## src/rtl/simd_sat_accumulator.sv

```systemverilog
// rtl/simd_sat_accumulator.sv - packed SIMD saturating accumulator with per-lane sticky overflow flags
//
// Accumulates a packet of 32-bit packed words lane-by-lane and emits one
// reduced word, sticky per-lane overflow flags and the beat count per packet.
// Optional macro SIMD_ACC_CLEAR_EN adds the acc_clear abort input.
//
// Ports:
//   clk, rst                 clock, synchronous active-high reset
//   acc_clear                (SIMD_ACC_CLEAR_EN only) abort current packet
//   in_valid/in_ready        input beat handshake
//   in_data                  packed lanes
//   in_width                 0 = 4x8, 1 = 2x16, 2/3 = 1x32 (latched on first beat)
//   in_saturate              1 = saturate, 0 = wrap (latched on first beat)
//   in_last                  final beat of a packet
//   out_valid/out_ready      result handshake
//   out_data                 accumulated packed result
//   out_flags                sticky per-lane overflow flags
//   out_count                beats accepted in the packet
module simd_sat_accumulator #(
  parameter int unsigned MAX_BEATS = 16
) (
  input  logic        clk,
  input  logic        rst,
`ifdef SIMD_ACC_CLEAR_EN
  input  logic        acc_clear,
`endif
  input  logic        in_valid,
  output logic        in_ready,
  input  logic [31:0] in_data,
  input  logic [1:0]  in_width,
  input  logic        in_saturate,
  input  logic        in_last,
  output logic        out_valid,
  input  logic        out_ready,
  output logic [31:0] out_data,
  output logic [3:0]  out_flags,
  output logic [7:0]  out_count
);

  typedef enum logic [1:0] {IDLE, ACCUM, DONE} state_t;

  state_t      state_q, state_d;
  logic [31:0] acc;
  logic [3:0]  flags;
  logic [7:0]  count;
  logic [1:0]  lat_w;
  logic        lat_sat;

  logic        accept;
  logic        last;
  logic [8:0]  cnt_next;
  logic [31:0] add_a;
  logic [1:0]  add_w;
  logic        add_sat;
  logic [35:0] add_out;

  // Returns {overflow_flags[3:0], sum[31:0]}. Overflow is detected from the
  // sign rule: equal operand signs and a differing sum sign.
  function automatic logic [35:0] lane_add(input logic [31:0] a, input logic [31:0] b,
                                           input logic [1:0] w, input logic sat);
    logic [31:0] r;
    logic [3:0]  f;
    logic [7:0]  s8;
    logic [15:0] s16;
    logic [31:0] s32;
    r = '0;
    f = '0;
    case (w)
      2'd0: begin
        for (int i = 0; i < 4; i++) begin
          s8 = a[8*i +: 8] + b[8*i +: 8];
          r[8*i +: 8] = s8;
          if (a[8*i+7] == b[8*i+7] && s8[7] != a[8*i+7]) begin
            f[i] = 1'b1;
            if (sat) r[8*i +: 8] = a[8*i+7] ? 8'h80 : 8'h7F;
          end
        end
      end
      2'd1: begin
        for (int i = 0; i < 2; i++) begin
          s16 = a[16*i +: 16] + b[16*i +: 16];
          r[16*i +: 16] = s16;
          if (a[16*i+15] == b[16*i+15] && s16[15] != a[16*i+15]) begin
            f[i] = 1'b1;
            if (sat) r[16*i +: 16] = a[16*i+15] ? 16'h8000 : 16'h7FFF;
          end
        end
      end
      default: begin
        s32 = a + b;
        r = s32;
        if (a[31] == b[31] && s32[31] != a[31]) begin
          f[0] = 1'b1;
          if (sat) r = a[31] ? 32'h8000_0000 : 32'h7FFF_FFFF;
        end
      end
    endcase
    return {f, r};
  endfunction

  // The first beat of a packet adds onto zero using its own width/saturate;
  // later beats use the values latched from that first beat.
  assign add_a   = (state_q == IDLE) ? 32'd0 : acc;
  assign add_w   = (state_q == IDLE) ? in_width : lat_w;
  assign add_sat = (state_q == IDLE) ? in_saturate : lat_sat;
  assign add_out = lane_add(add_a, in_data, add_w, add_sat);

  assign accept   = in_valid && in_ready;
  assign cnt_next = {1'b0, count} + 9'd1;
  assign last     = in_last || (cnt_next == 9'(MAX_BEATS));

  assign out_data  = acc;
  assign out_flags = flags;
  assign out_count = count;

  always_comb begin
    state_d   = state_q;
    in_ready  = 1'b0;
    out_valid = 1'b0;
    case (state_q)
      IDLE: begin
        in_ready = !rst;
        if (accept) state_d = last ? DONE : ACCUM;
      end
      ACCUM: begin
        in_ready = !rst;
        if (accept && last) state_d = DONE;
      end
      DONE: begin
        out_valid = 1'b1;
        if (out_ready) state_d = IDLE;
      end
      default: state_d = IDLE;
    endcase
  end

  always_ff @(posedge clk) begin
    if (rst) begin
      state_q <= IDLE;
`ifdef SIMD_ACC_CLEAR_EN
    end else if (acc_clear) begin
      state_q <= IDLE;
`endif
    end else begin
      state_q <= state_d;
    end
  end

  always_ff @(posedge clk) begin
    if (rst) begin
      acc     <= '0;
      flags   <= '0;
      count   <= '0;
      lat_w   <= '0;
      lat_sat <= 1'b0;
`ifdef SIMD_ACC_CLEAR_EN
    end else if (acc_clear) begin
      acc   <= '0;
      flags <= '0;
      count <= '0;
`endif
    end else begin
      case (state_q)
        IDLE: begin
          if (accept) begin
            lat_w   <= in_width;
            lat_sat <= in_saturate;
            acc     <= add_out[31:0];
            flags   <= add_out[35:32];
            count   <= 8'd1;
          end
        end
        ACCUM: begin
          if (accept) begin
            acc   <= add_out[31:0];
            flags <= flags | add_out[35:32];
            count <= cnt_next[7:0];
          end
        end
        DONE: begin
          if (out_ready) begin
            acc   <= '0;
            flags <= '0;
            count <= '0;
          end
        end
        default: ;
      endcase
    end
  end

endmodule

```

## config.mk

```make
export PLATFORM = ihp-sg13g2
export DESIGN_NAME = simd_sat_accumulator
export DESIGN_NICKNAME = d
export VERILOG_FILES = /design/src/rtl/simd_sat_accumulator.sv
export SDC_FILE = /design/constraint.sdc
export NUM_CORES = 1
export LEC_CHECK = 0
export BUFFER_PORTS_ARGS = -buffer_cell sg13g2_buf_2
export CORE_MARGIN = 20
export CORE_UTILIZATION = 45
export DETAILED_ROUTE_END_ITERATION = 16
export PLACE_DENSITY_LB_ADDON = 0.08
export SYNTH_ARGS = -nofsm -noshare
export SYNTH_HDL_FRONTEND = slang
export SYNTH_SLANG_ARGS = --single-unit
```

## constraint.sdc

```tcl
create_clock -name clk -period 1.9 [get_ports clk]
set_input_delay 0.19 -clock clk [delete_from_list [all_inputs] [get_ports clk]]
set_output_delay 0.19 -clock clk [all_outputs]
set_load 0.03 [all_outputs]
```

### Word-level counts from Yosys, hierarchy flattened

Cells that the tools add are included.

| word-level totals | value |
|---|---|
| word-level logic and storage cells | 108 |
| register bits after elaboration | 49 |
| input port bits | 40 |

| cells by class | value |
|---|---|
| bitwise gates (word level) | 1 |
| reduce and logical (&&, ||, !) cells | 20 |
| add/sub/neg operators | 8 |
| muxes and demuxes | 53 |
| equal/unequal tests | 20 |

Operator list:

| operator | count |
|---|---|
| 32-bit two-way mux | 6 |
| 32-bit case mux with 2 select lines | 2 |
| 8-bit two-way mux | 15 |
| 16-bit two-way mux | 6 |
| 16-bit adder | 2 |
| 32-bit adder | 1 |
| 8-bit adder | 4 |
| 8-bit case mux with 3 select lines | 1 |
| 2-bit two-way mux | 6 |
| 4-bit two-way mux | 3 |
| 4-bit case mux with 3 select lines | 1 |
| 1-bit two-way mux | 10 |
| 8-bit by 1-bit adder with 9-bit output, second input constant | 1 |
| 9-bit by 5-bit == test with 1-bit output, second input constant | 1 |
| 1-bit logical AND | 9 |
| 2-bit != test, second input constant | 4 |
| 1-bit != test | 7 |
| 2-bit case mux with 3 select lines | 1 |
| 3-bit AND reduction | 2 |
| 1-bit == test | 4 |
| 2-bit by 1-bit == test with 1-bit output, second input constant | 2 |
| 2-bit zero test | 2 |
| 4-bit bitwise OR | 1 |
| 1-bit case mux with 2 select lines | 2 |
| 9 further kinds | 9 |

### Longest topological paths before layout

Gate-level depths: netlist of run 1.

| logic depth | value |
|---|---|
| depth after elaboration | 10 |
| gate-level depth with buffers | 17 |
| gate-level depth less buffers | 10 |

### Worst setup path before layout of run 1

No wires, ideal clock.

| timing | value |
|---|---|
| kind | register to register |
| start point | register acc[4] (netlist: out_data[4]) |
| end point | register acc[30] (netlist: out_data[30]) |
| data arrival time | 1,751 ps |
| setup time | 138 ps |
| slack | 11 ps |
| path buffers | 3 |
| stages on the path, launching flop included | 14 |
| cells stage by stage | dfrbpq_1 and2_1 buf_1 a21o_1 or4_1 and2_1 buf_4 a221oi_1 buf_2 o21ai_1 a221oi_1 xnor2_1 nand2_1 a221oi_1 |

| between the ends | value |
|---|---|
| longest elaborated chain between the ends | 8 |
| elaborated cells on any way between the ends | 9 |

Ends and longest elaborated chain:

| item | RTL line | source |
|---|---|---|
| start, declared | 43 | `logic [31:0] acc;` |
| start signal, assigned | 168 | `acc <= add_out[31:0];` |
| start signal, assigned | 175 | `acc <= add_out[31:0];` |
| 32-bit two-way mux * | 103 | `assign add_a = (state_q == IDLE) ? 32'd0 : acc;` |
| 32-bit adder * | 90 | `s32 = a + b;` |
| 1-bit != test | 92 | `if (a[31] == b[31] && s32[31] != a[31]) begin` |
| 1-bit logical AND | 92 |  |
| 32-bit two-way mux * | 92 |  |
| 32-bit case mux with 2 select lines * | 68 | `case (w)` |
| 32-bit two-way mux * | 165, 174 |  |
| 32-bit case mux with 2 select lines * | 163 | `case (state_q)` |

Every way passes the cells marked *; elsewhere a longest branch is shown, timed or not. The select of a mux whose other input is x is not followed.
A chain may end at the register's enable or synchronous reset.

### Final worst setup path of run 1

| timing | value |
|---|---|
| start point | register state_q[0] |
| end point | register acc[13] (netlist: out_data[13]) |

| between the ends | value |
|---|---|
| longest elaborated chain between the ends | 9 |
| elaborated cells on any way between the ends | 38 |

Ends and longest elaborated chain:

| item | RTL line | source |
|---|---|---|
| start, declared | 42 | `state_t state_q, state_d;` |
| start signal, assigned | 145 | `state_q <= state_d;` |
| 2-bit zero test | n/a |  |
| 32-bit two-way mux | 103 |  |
| 32-bit adder, or another cell as far along | 90 |  |
| 1-bit != test, on equally long branches | 92, 73, 83 |  |
| 1-bit logical AND, on equally long branches | 92, 73, 83 |  |
| 32-bit two-way mux, or another cell as far along | 92 |  |
| 32-bit case mux with 2 select lines | 68 |  |
| 32-bit two-way mux | 165, 174 |  |
| 32-bit case mux with 2 select lines | 163 |  |

Several ways; a longest one is shown, not always the timed one. The select of a mux whose other input is x is not followed.

==> results.tsv, run 1 <==
metric	value	unit
status	finished with violations	
violations in the final reports	setup timing	
clk root buf	sg13g2_buf_8	
Routed WL per cell	24.4	um
clock period minus worst slack	2.12	ns
switching share of power	33.7	%
sequential cell fraction of total power	40.0	%
detailed-placement wirelength estimate	34000	um
minimum setup slack among reg-to-reg paths	-0.22	ns
clock tree from TritonCTS	done	
CP Launch Type	register	
clock edge transition at the registers on the reported setup and hold paths	0.05	ns
Metal2 layer wirelength in the final routing	20300	um
first-pass GRT wire length	65100	um
number of nets in the finished design	1781	
number of synthesized register bits	49	
endpoint class of the critical path	register	
post-synthesis cell count	1234	
largest net degree at the start of global routing	9	
minimum hold slack	0.250	ns
# port buffers	85	
worst slack after detailed placement	-0.369	ns
first-pass iteration count of the detailed router	5	
total count of max-transition violations in the final report	0	
Mapped Area	14100	sq um
number of different library cells in the post-synthesis netlist	39	
final setup slack of the worst path	-0.216	ns
core region area	30700	sq um
number of violations of the max-capacitance limit	0	
worst r2r path cells	13	
Avg Vias per Cell	5.88	
TritonCTS Buffers	9	
ANT nets after route	0	
synthesis warning total	1	
worst hold start	in_valid	
unrepaired setup endpoints after global routing	yes	
Worst Skew	0.0153	ns
highest achievable clock rate	0.473	GHz
cell area power density	203	nW/um^2
Least-Margin Pin Slew	0.333	ns
Finish-stage setup viols	34	
origin of the critical flop-to-flop path	state_q[0]	
Crit path required time	1.97	ns
iteration-0 DRC count of the detailed router	736	
most frequent standard cell in the layout excluding fill and tap cells	sg13g2_buf_1	
hold bufs inserted after CTS	0	
Die Height	217	um
clk sinks	49	
max-fanout violation count	0	
final global-route overflow total	0	
leakage power	826	nW
fraction of final layout cells sized beyond drive strength 1	16.2	%
ys flop type	sg13g2_dfrbpq_1	
placed cell count	1666	
final wirelength	42600	um
number of DRC violations after detailed routing	0	
total vias in the final route	10300	
number of global-route vias before repair	10100	
RR Endpoint	out_data[13]	
total global routing track utilization	11.7	%
clock network fraction of design power	18.9	%
worst voltage drop across the vdd grid	0.00733	V
final number of hold-violating endpoints	0	
Metal3 wirelength from detailed routing	20200	um
worst slew margin relative to its limit	86.7	%
DIE WIDTH	217	um
commonest cells after routing, fill and taps aside	sg13g2_buf_1 (375), sg13g2_buf_2 (154), sg13g2_o21ai_1 (140)	
num rows	46	
sequential cell area fraction in the yosys report	17.0	%
combinational group share of total power	41.1	%
post-route non-filler standard cell count	1746	
antenna violations before repair	0	
Die Area	47200	sq um
maximum fanout along the worst path	6	
Clock H-tree levels	3	
signed area change from the synthesized netlist to the final layout	33.4	%
total internal power	2.54	mW
antenna cells	0	
data arrival time of the critical path	2.19	ns
Crit Path Class	reg -> reg	
crit share post-route	111	%
kind of path behind the tightest hold check	in -> reg	
Starting Density	46.0	%
synthesized area per cell	11.4	sq um
Top-Level Pins	86	
Well-Tap Cells	0	
Psw	1.29	mW
placer congestion estimate	0.534	
maximum clock path buffer count	2	
Hold Path Stages	3	
clock latency on the worst-skew pair	0.20	ns
Metal4 wire length	2060	um
hold-critical path endpoint	out_count[0]	
==> critical path, stage by stage, from the launching register on <==
cell and delay, ns:
sg13g2_dfrbpq_2 0.21, sg13g2_or2_1 0.13, sg13g2_buf_8 0.11, sg13g2_buf_1 0.07
sg13g2_a21oi_1 0.06, sg13g2_or3_1 0.20, sg13g2_and2_1 0.12, sg13g2_a221oi_1 0.24
sg13g2_buf_2 0.16, sg13g2_a21o_1 0.13, sg13g2_nand2_2 0.10, sg13g2_o21ai_1 0.15
sg13g2_a21oi_2 0.10, sg13g2_or4_1 0.21
==> metrics by stage <==
step | power (mW) | cell area, sq um | TNS, ns | util (%)
after CTS | 3.77 | 18500 | -3.24 | 60.3
after detailed placement | 2.96 | 17400 | -8.55 | 56.8
after global placement | 2.95 | 17400 | -7.28 | 56.8
after floorplan | 2.46 | 14500 | 0 | -
final | 3.83 | 18800 | -5.30 | 61.3
after global routing | 4.03 | 18800 | -9.52 | 61.3
==> timing repair <==
| action | 4_1_cts | 5_1_grt |
|---|---|---|
| pin swaps | 81 | 42 |
| setup endpoints to repair | 34 | 35 |
| resized for setup | 75 | 41 |
| setup buffers | 48 | 20 |
==> worst max-delay path by stage <==
stage,slack [ns],endpoint,from,depth (start not counted)
after floorplan,0.01,out_data[30],out_data[4],13
after global placement,-0.31,out_data[27],in_data[24],13
after detailed placement,-0.37,out_data[27],in_data[24],13
after CTS,-0.15,out_data[21],state_q[0],17
after global routing,-0.35,out_data[19],state_q[0],17
final,-0.22,out_data[13],state_q[0],13
==> synthesized netlist by cell type, types with 2 or more instances <==
cell / count / share of area, %
sg13g2_a221oi_1: 52 / 5.3
sg13g2_nor4_1: 14 / 1.1
sg13g2_buf_1: 64 / 3.3
sg13g2_nor2_2: 3 / 0.23
sg13g2_buf_16: 2 / 0.64
sg13g2_or3_1: 3 / 0.27
sg13g2_and3_1: 16 / 1.4
sg13g2_and2_1: 60 / 3.9
sg13g2_buf_4: 11 / 1.1
sg13g2_nor2b_1: 35 / 2.2
sg13g2_a21oi_2: 2 / 0.21
sg13g2_or4_1: 4 / 0.41
sg13g2_a22oi_1: 47 / 3.6
sg13g2_xnor2_1: 68 / 7.0
sg13g2_buf_8: 6 / 1.0
sg13g2_inv_2: 2 / 0.10
sg13g2_or2_1: 27 / 1.7
sg13g2_xor2_1: 39 / 4.0
sg13g2_inv_1: 35 / 1.3
sg13g2_nor2_1: 115 / 5.9
sg13g2_and4_1: 4 / 0.41
sg13g2_nand2_2: 5 / 0.39
sg13g2_mux2_1: 21 / 2.7
sg13g2_a21o_1: 24 / 2.2
sg13g2_nand2_1: 145 / 7.5
sg13g2_nand3b_1: 3 / 0.27
sg13g2_o21ai_1: 140 / 9.0
sg13g2_nand3_1: 33 / 2.1
sg13g2_a21oi_1: 73 / 4.7
sg13g2_dfrbpq_1: 49 / 17
sg13g2_and3_2: 5 / 0.45
sg13g2_nor3_1: 41 / 2.6
sg13g2_nand4_1: 17 / 1.3
sg13g2_nand2b_1: 17 / 1.1
sg13g2_buf_2: 48 / 3.1
==> cell families (layout without fill, tap and decap cells) <==
group / count (synthesis) / after routing / share of synthesized area, %
other cells: 1 / 49 / 0.0514
compound gates: 338 / 338 / 25.0
simple gates: 550 / 550 / 33.7
buf+inv: 168 / 632 / 10.6
flops: 49 / 49 / 17.0
mux: 21 / 21 / 2.70
xor+xnor: 107 / 107 / 11.0
==> power by group through the flow <==
stage | clock network [mW] | logic (mW) | registers [mW]
2_1_floorplan | 0 | 0.873 | 1.58
3_3_place_gp | 0 | 1.40 | 1.55
3_5_place_dp | 0 | 1.41 | 1.55
4_1_cts | 0.724 | 1.52 | 1.53
5_1_grt | 0.781 | 1.71 | 1.54
6_report | 0.726 | 1.58 | 1.53
==> final cells by class <==
type                            instances  area [sq um]
Timing Repair Buffer                  579          5190
Sequential cell                        49          2410
Inverter                               37           205
Fill cell                            1862         11900
Tie cell                               49           356
Multi-Input combinational cell       1016         10400
Clock inverter                          7          38.1
Clock buffer                            9           212
==> state kept, by name, summed over array words and instances, names as in the netlist <==
register and cells:
out_data 32, lat_sat 1, state_q 2, out_flags 4, out_count 8, lat_w 2
==> routing by layer <==
layer | track usage (%) | part of all wire [%] | vias to the layer above
Metal5 | 0 | 0.054 | -
Metal4 | 0.438 | 4.8 | 8
Metal3 | 19.8 | 47 | 355
Metal2 | 27.2 | 48 | 4626
Metal1 | - | - | 5280
No activity file was read; power rests on OpenSTA's default activity.
==> inputs of run 2 (changes only) <==
==> constraint.sdc (replaced) <==
create_clock -name clk -period 1.9 [get_ports clk]
set_input_delay 0.095 -clock clk [delete_from_list [all_inputs] [get_ports clk]]
set_output_delay 0.095 -clock clk [all_outputs]
set_load 0.03 [all_outputs]
==> results.tsv, run 2 (synthesis results as in run 1) <==
metric	value	unit	change
Metal4 wire length	2000	um	was 2060 um
cell area power density	205	nW/um^2	was 203 nW/um^2
Metal2 layer wirelength in the final routing	19300	um	was 20300 um
final global-route overflow total	0		unchanged
detailed-placement wirelength estimate	33600	um	was 34000 um
minimum hold slack	0.0900	ns	was 0.250 ns
Crit Path Class	reg -> reg		unchanged
crit share post-route	112	%	was 111%
commonest cells after routing, fill and taps aside	sg13g2_buf_1 (368), sg13g2_nand2_1 (140), sg13g2_o21ai_1 (140), sg13g2_buf_2 (140), sg13g2_nor2_1 (108)		was sg13g2_buf_1 (375), sg13g2_buf_2 (154), sg13g2_o21ai_1 (140)
Psw	1.27	mW	was 1.29 mW
clock network fraction of design power	18.6	%	was 18.9%
Starting Density	46.0	%	unchanged
TritonCTS Buffers	9		unchanged
Critical Path Source	state_q[0]		unchanged
total vias in the final route	10100		was 10300
Least-Margin Pin Slew	0.306	ns	was 0.333 ns
antenna cells	0		unchanged
Finished Core Util	60.4	%	was 61.3%
maximum clock path buffer count	2		unchanged
maximum fanout along the worst path	6		unchanged
signed area change from the synthesized netlist to the final layout	31.4	%	was 33.4%
ANT nets after route	0		unchanged
origin of the critical flop-to-flop path	state_q[0]		unchanged
largest net degree at the start of global routing	9		unchanged
total count of max-transition violations in the final report	0		unchanged
# port buffers	85		unchanged
core region area	30700	sq um	unchanged
DIE WIDTH	217	um	unchanged
Routed WL per cell	24.2	um	was 24.4 um
Die Height	217	um	unchanged
final number of hold-violating endpoints	0		unchanged
data arrival time of the critical path	2.15	ns	was 2.19 ns
violations in the final reports	setup timing		unchanged
Avg Vias per Cell	5.91		was 5.88
Top-Level Pins	86		unchanged
total global routing track utilization	11.5	%	was 11.7%
num rows	46		unchanged
clock tree from TritonCTS	done		unchanged
final wirelength	41500	um	was 42600 um
clock period minus worst slack	2.13	ns	was 2.12 ns
first-pass GRT wire length	64400	um	was 65100 um
accumulated negative setup slack	-4.24	ns	was -5.30 ns
Total Power	3.80	mW	was 3.83 mW
endpoint class of the critical path	register		unchanged
Crit path required time	1.92	ns	was 1.97 ns
Filler cells	1865		was 1862
clock edge transition at the registers on the reported setup and hold paths	0.03	ns	was 0.05 ns
Die Area	47200	sq um	unchanged
first-pass iteration count of the detailed router	5		unchanged
clk root buf	sg13g2_buf_8		unchanged
worst r2r path cells	14		was 13
unrepaired setup endpoints after global routing	yes		unchanged
kind of path behind the tightest hold check	in -> reg		unchanged
Hold Path Stages	2		was 3
most frequent standard cell in the layout excluding fill and tap cells	sg13g2_buf_1		unchanged
iteration-0 DRC count of the detailed router	533		was 736
highest achievable clock rate	0.470	GHz	was 0.473 GHz
Worst Skew	0.00878	ns	was 0.0153 ns
worst hold start	rst		was in_valid
worst voltage drop across the vdd grid	0.0103	V	was 0.00733 V
leakage power	834	nW	was 826 nW
sequential cell fraction of total power	40.6	%	was 40.0%
Clock H-tree levels	3		unchanged
Metal3 wirelength from detailed routing	20100	um	was 20200 um
placer congestion estimate	0.539		was 0.534
hold-critical path endpoint	out_count[0]		unchanged
minimum setup slack among reg-to-reg paths	-0.23	ns	was -0.22 ns
fraction of final layout cells sized beyond drive strength 1	14.7	%	was 16.2%
clock latency on the worst-skew pair	0.19	ns	was 0.20 ns
status	finished with violations		unchanged
number of flip-flops under the largest register name	32		unchanged
number of nets in the finished design	1752		was 1781
total internal power	2.53	mW	was 2.54 mW
Finish-stage setup viols	33		was 34
RR Endpoint	out_data[19]		was out_data[13]
CP Launch Type	register		unchanged
switching share of power	33.4	%	was 33.7%
number of violations of the max-capacitance limit	0		unchanged
combinational group share of total power	40.8	%	was 41.1%
number of global-route vias before repair	10100		about the same
number of DRC violations after detailed routing	0		unchanged
max-fanout violation count	0		unchanged
antenna violations before repair	0		unchanged
Well-Tap Cells	0		unchanged
clk sinks	49		unchanged
final setup slack of the worst path	-0.227	ns	was -0.216 ns
worst slew margin relative to its limit	87.8	%	was 86.7%
run 2: cell count changes in the layout (fill, tap and decap cells not counted), sizes merged:
cell / before / now
buf: 588 / 559
run 2: stage by stage:
stage          setup slack (ns)  std cells  area, sq um
6_report                 -0.227       1717        18600
5_1_grt                  -0.361       1717        18600
4_1_cts                  -0.170       1706        18300
3_5_place_dp             -0.271       1635        17200
3_3_place_gp             -0.242       1635        17200
2_1_floorplan            0.0111       1282        14500
run 2: final cells by class:
type	count	area, sq um	area share, %
timing repair buffer	550	4910	26.5
inverter	37	212	1.14
tie	49	356	1.92
clock buffer	9	212	1.14
sequential	49	2410	13.0
clock inverter	7	38.1	0.205
multi-input combinational	1016	10400	56.1
run 2: critical path, cell delays in order (launching register included):
cell and delay (ns):
sg13g2_dfrbpq_2 0.20, sg13g2_buf_1 0.15, sg13g2_o21ai_1 0.08, sg13g2_buf_2 0.11
sg13g2_nor3_1 0.09, sg13g2_or3_1 0.15, sg13g2_and4_1 0.17, sg13g2_a221oi_1 0.12
sg13g2_buf_2 0.14, sg13g2_o21ai_1 0.05, sg13g2_nand4_1 0.20, sg13g2_nor2_2 0.12
sg13g2_buf_8 0.10, sg13g2_a221oi_1 0.07, sg13g2_a221oi_1 0.20
run 2: per-layer routing:
metal | global-route usage [%] | share of wire (%) | vias to the layer above
Metal1 | - | - | 5218
Metal2 | 26.5 | 47 | 4572
Metal3 | 20.0 | 48 | 350
Metal4 | 0.270 | 4.8 | 2
Metal5 | 0 | 0.12 | -
run 2: worst max-delay path by stage:
stage                         endpoint  slack (ns)  depth (start not counted)
final                     out_data[19]       -0.23                         14
after global routing      out_data[19]       -0.36                         12
after CTS                 out_data[19]       -0.17                         13
after detailed placement  out_data[21]       -0.27                         12
after global placement    out_data[21]       -0.24                         12
after floorplan           out_data[30]        0.01                         13
run 2: repair_timing:
item | CTS | global route
hold endpoints to repair | 0 | 0
gates resized for setup | 72 | 25
cloned | 0 | 0
pin swaps | 88 | 36
hold buffers | 0 | 0
endpoints found under the setup margin | 34 | 35
setup buffers | 58 | 15
run 2: power by group through the flow:
stage / Sequential [mW] / Combinational, mW / Clock, mW
4_1_cts: 1.54 / 1.51 / 0.723
2_1_floorplan: 1.58 / 0.873 / 0
5_1_grt: 1.55 / 1.69 / 0.769
3_5_place_dp: 1.55 / 1.41 / 0
6_report: 1.54 / 1.55 / 0.707
3_3_place_gp: 1.55 / 1.40 / 0
==> inputs of run 3 (changes only) <==
Settings changed: CELL_PAD_IN_SITES_DETAIL_PLACEMENT set to 0, CELL_PAD_IN_SITES_GLOBAL_PLACEMENT set to 1, CORE_UTILIZATION 45 to 25.
==> results.tsv, run 3 (synthesis results as in run 1) <==
metric	value	unit	change
multi-input logic area	10400	sq um	about the same
Die Height	278	um	was 217 um
detailed-placement wirelength estimate	41200	um	was 33600 um
placed cell count	1707		was 1635
worst r2r path cells	18		was 14
fraction of final layout cells sized beyond drive strength 1	17.7	%	was 14.7%
final global-route overflow total	0		unchanged
total global routing track utilization	8.45	%	was 11.5%
hold-critical path endpoint	out_count[0]		unchanged
num rows	62		was 46
post-route non-filler standard cell count	1790		was 1717
leakage power	2310	nW	was 834 nW
Well-Tap Cells	0		unchanged
number of DRC violations after detailed routing	0		unchanged
DIE WIDTH	278	um	was 217 um
Avg Vias per Cell	5.72		was 5.91
Total Power	3.96	mW	was 3.80 mW
Top-Level Pins	86		unchanged
maximum fanout along the worst path	7		was 6
origin of the critical flop-to-flop path	state_q[1]		was state_q[0]
clk root buf	sg13g2_buf_8		unchanged
clk sinks	49		unchanged
core region area	55600	sq um	was 30700 sq um
violations in the final reports	setup timing		unchanged
largest net degree at the start of global routing	9		unchanged
crit share post-route	114	%	was 112%
CP Launch Type	register		unchanged
data arrival time of the critical path	2.19	ns	was 2.15 ns
clock latency on the worst-skew pair	0.20	ns	was 0.19 ns
Starting Density	25.4	%	was 46.0%
Worst Skew	0.0114	ns	was 0.00878 ns
kind of path behind the tightest hold check	in -> reg		unchanged
cell area power density	202	nW/um^2	was 205 nW/um^2
clock period minus worst slack	2.16	ns	was 2.13 ns
final number of hold-violating endpoints	0		unchanged
number of global-route vias before repair	10500		was 10100
worst voltage drop across the vdd grid	0.00672	V	was 0.0103 V
clock edge transition at the registers on the reported setup and hold paths	0.05	ns	was 0.03 ns
total vias in the final route	10200		was 10100
Routed WL per cell	27.9	um	was 24.2 um
number of violations of the max-capacitance limit	0		unchanged
Least-Margin Pin Slew	0.320	ns	was 0.306 ns
unrepaired setup endpoints after global routing	yes		unchanged
minimum hold slack	0.0722	ns	was 0.0900 ns
placer congestion estimate	0.501		was 0.539
number of nets in the finished design	1825		was 1752
Crit Path Class	reg -> reg		unchanged
delay of the slowest critical-path stage	0.21	ns	was 0.20 ns
antenna violations before repair	0		unchanged
antenna cells	0		unchanged
Filler cells	3931		was 1865
endpoint class of the critical path	register		unchanged
clock tree from TritonCTS	done		unchanged
minimum setup slack among reg-to-reg paths	-0.26	ns	was -0.23 ns
number of flip-flops under the largest register name	32		unchanged
highest-delay cell along the critical path	sg13g2_dfrbpq_2		unchanged
most frequent standard cell in the layout excluding fill and tap cells	sg13g2_buf_1		unchanged
status	finished with violations		unchanged
signed area change from the synthesized netlist to the final layout	38.8	%	was 31.4%
first-pass GRT wire length	74300	um	was 64400 um
max-fanout violation count	0		unchanged
maximum clock path buffer count	2		unchanged
Hold Path Stages	2		unchanged
commonest cells after routing, fill and taps aside	sg13g2_buf_1 (385), sg13g2_buf_2 (173), sg13g2_o21ai_1 (140)		was sg13g2_buf_1 (368), sg13g2_nand2_1 (140), sg13g2_o21ai_1 (140), sg13g2_buf_2 (140), sg13g2_nor2_1 (108)
worst slew margin relative to its limit	87.2	%	was 87.8%
highest achievable clock rate	0.463	GHz	was 0.470 GHz
total count of max-transition violations in the final report	0		unchanged
Die Area	77100	sq um	was 47200 sq um
CP cell instances	nor2_2, buf_8, buf_16, buf_1, o21ai_1, o21ai_1, buf_8, and4_1, a221oi_1, buf_1, buf_1, o21ai_1, nand4_1, buf_4, nor2_2, buf_8, a221oi_1, a221oi_1		was buf_1, o21ai_1, buf_2, nor3_1, or3_1, and4_1, a221oi_1, buf_2, o21ai_1, nand4_1, nor2_2, buf_8, a221oi_1, a221oi_1
Crit path required time	1.93	ns	was 1.92 ns
ANT nets after route	0		unchanged
Clock H-tree levels	3		unchanged
TritonCTS Buffers	9		unchanged
worst hold start	rst		unchanged
RR Endpoint	out_data[20]		was out_data[19]
first-pass iteration count of the detailed router	5		unchanged
iteration-0 DRC count of the detailed router	548		was 533
final setup slack of the worst path	-0.260	ns	was -0.227 ns
final wirelength	50000	um	was 41500 um
Finished Core Util	35.3	%	was 60.4%
# port buffers	85		unchanged
sequential cell area	2410	sq um	about the same
Finish-stage setup viols	34		was 33
run 3: cell count changes in the layout (fill, tap and decap cells not counted), sizes merged:
cell	change
buf	+73
run 3: cell type report:
class | count | share of cell area, %
Tie cell | 49 | 1.81
Timing Repair Buffer | 623 | 30.4
Clock buffer | 9 | 1.08
Multi-Input combinational cell | 1016 | 53.2
Clock inverter | 7 | 0.194
Sequential cell | 49 | 12.3
Inverter | 37 | 1.05
run 3: worst max-delay path by stage:
stage | start | end | slack [ns] | cells after the start
after floorplan | out_data[4] | out_data[30] | 0.01 | 13
after global placement | state_q[1] | out_data[28] | -0.46 | 15
after detailed placement | state_q[1] | out_data[28] | -0.46 | 15
after CTS | state_q[1] | out_data[20] | -0.25 | 15
after global routing | state_q[1] | out_data[20] | -0.38 | 17
final | state_q[1] | out_data[20] | -0.26 | 18
run 3: metrics by stage:
step | setup TNS, ns | setup slack (ns) | area [sq um]
detailed placement | -10.21 | -0.463 | 18100
finish | -5.49 | -0.260 | 19600
global route | -9.97 | -0.381 | 19600
CTS | -4.54 | -0.245 | 19200
floorplan | 0 | 0.0111 | 14500
global placement | -9.74 | -0.462 | 18100
run 3: layer usage:
layer	track usage (%)	wire length (um)
Metal3	15.3	24500
Metal5	0	100
Metal2	18.7	24100
Metal4	0.140	1200
run 3: where the power goes:
group	total (mW)	switching, mW	internal (mW)
Combinational	1.67	0.919	0.752
Clock	0.759	0.394	0.363
Sequential	1.53	0.0472	1.48
run 3: repair_timing:
| item | in CTS | in global routing |
|---|---|---|
| hold buffers | 0 | 0 |
| pin swaps | 92 | 54 |
| hold endpoints to repair | 0 | 0 |
| resized for setup | 68 | 52 |
| setup endpoints to repair | 34 | 36 |
| setup buffers | 62 | 17 |
run 3: worst max-delay path, delay by kind of cell (launching register included):
family          cells  cell delay [ns]
buf+inv             8             0.74
simple gates        4             0.47
compound gates      6             0.56
flops               1             0.21
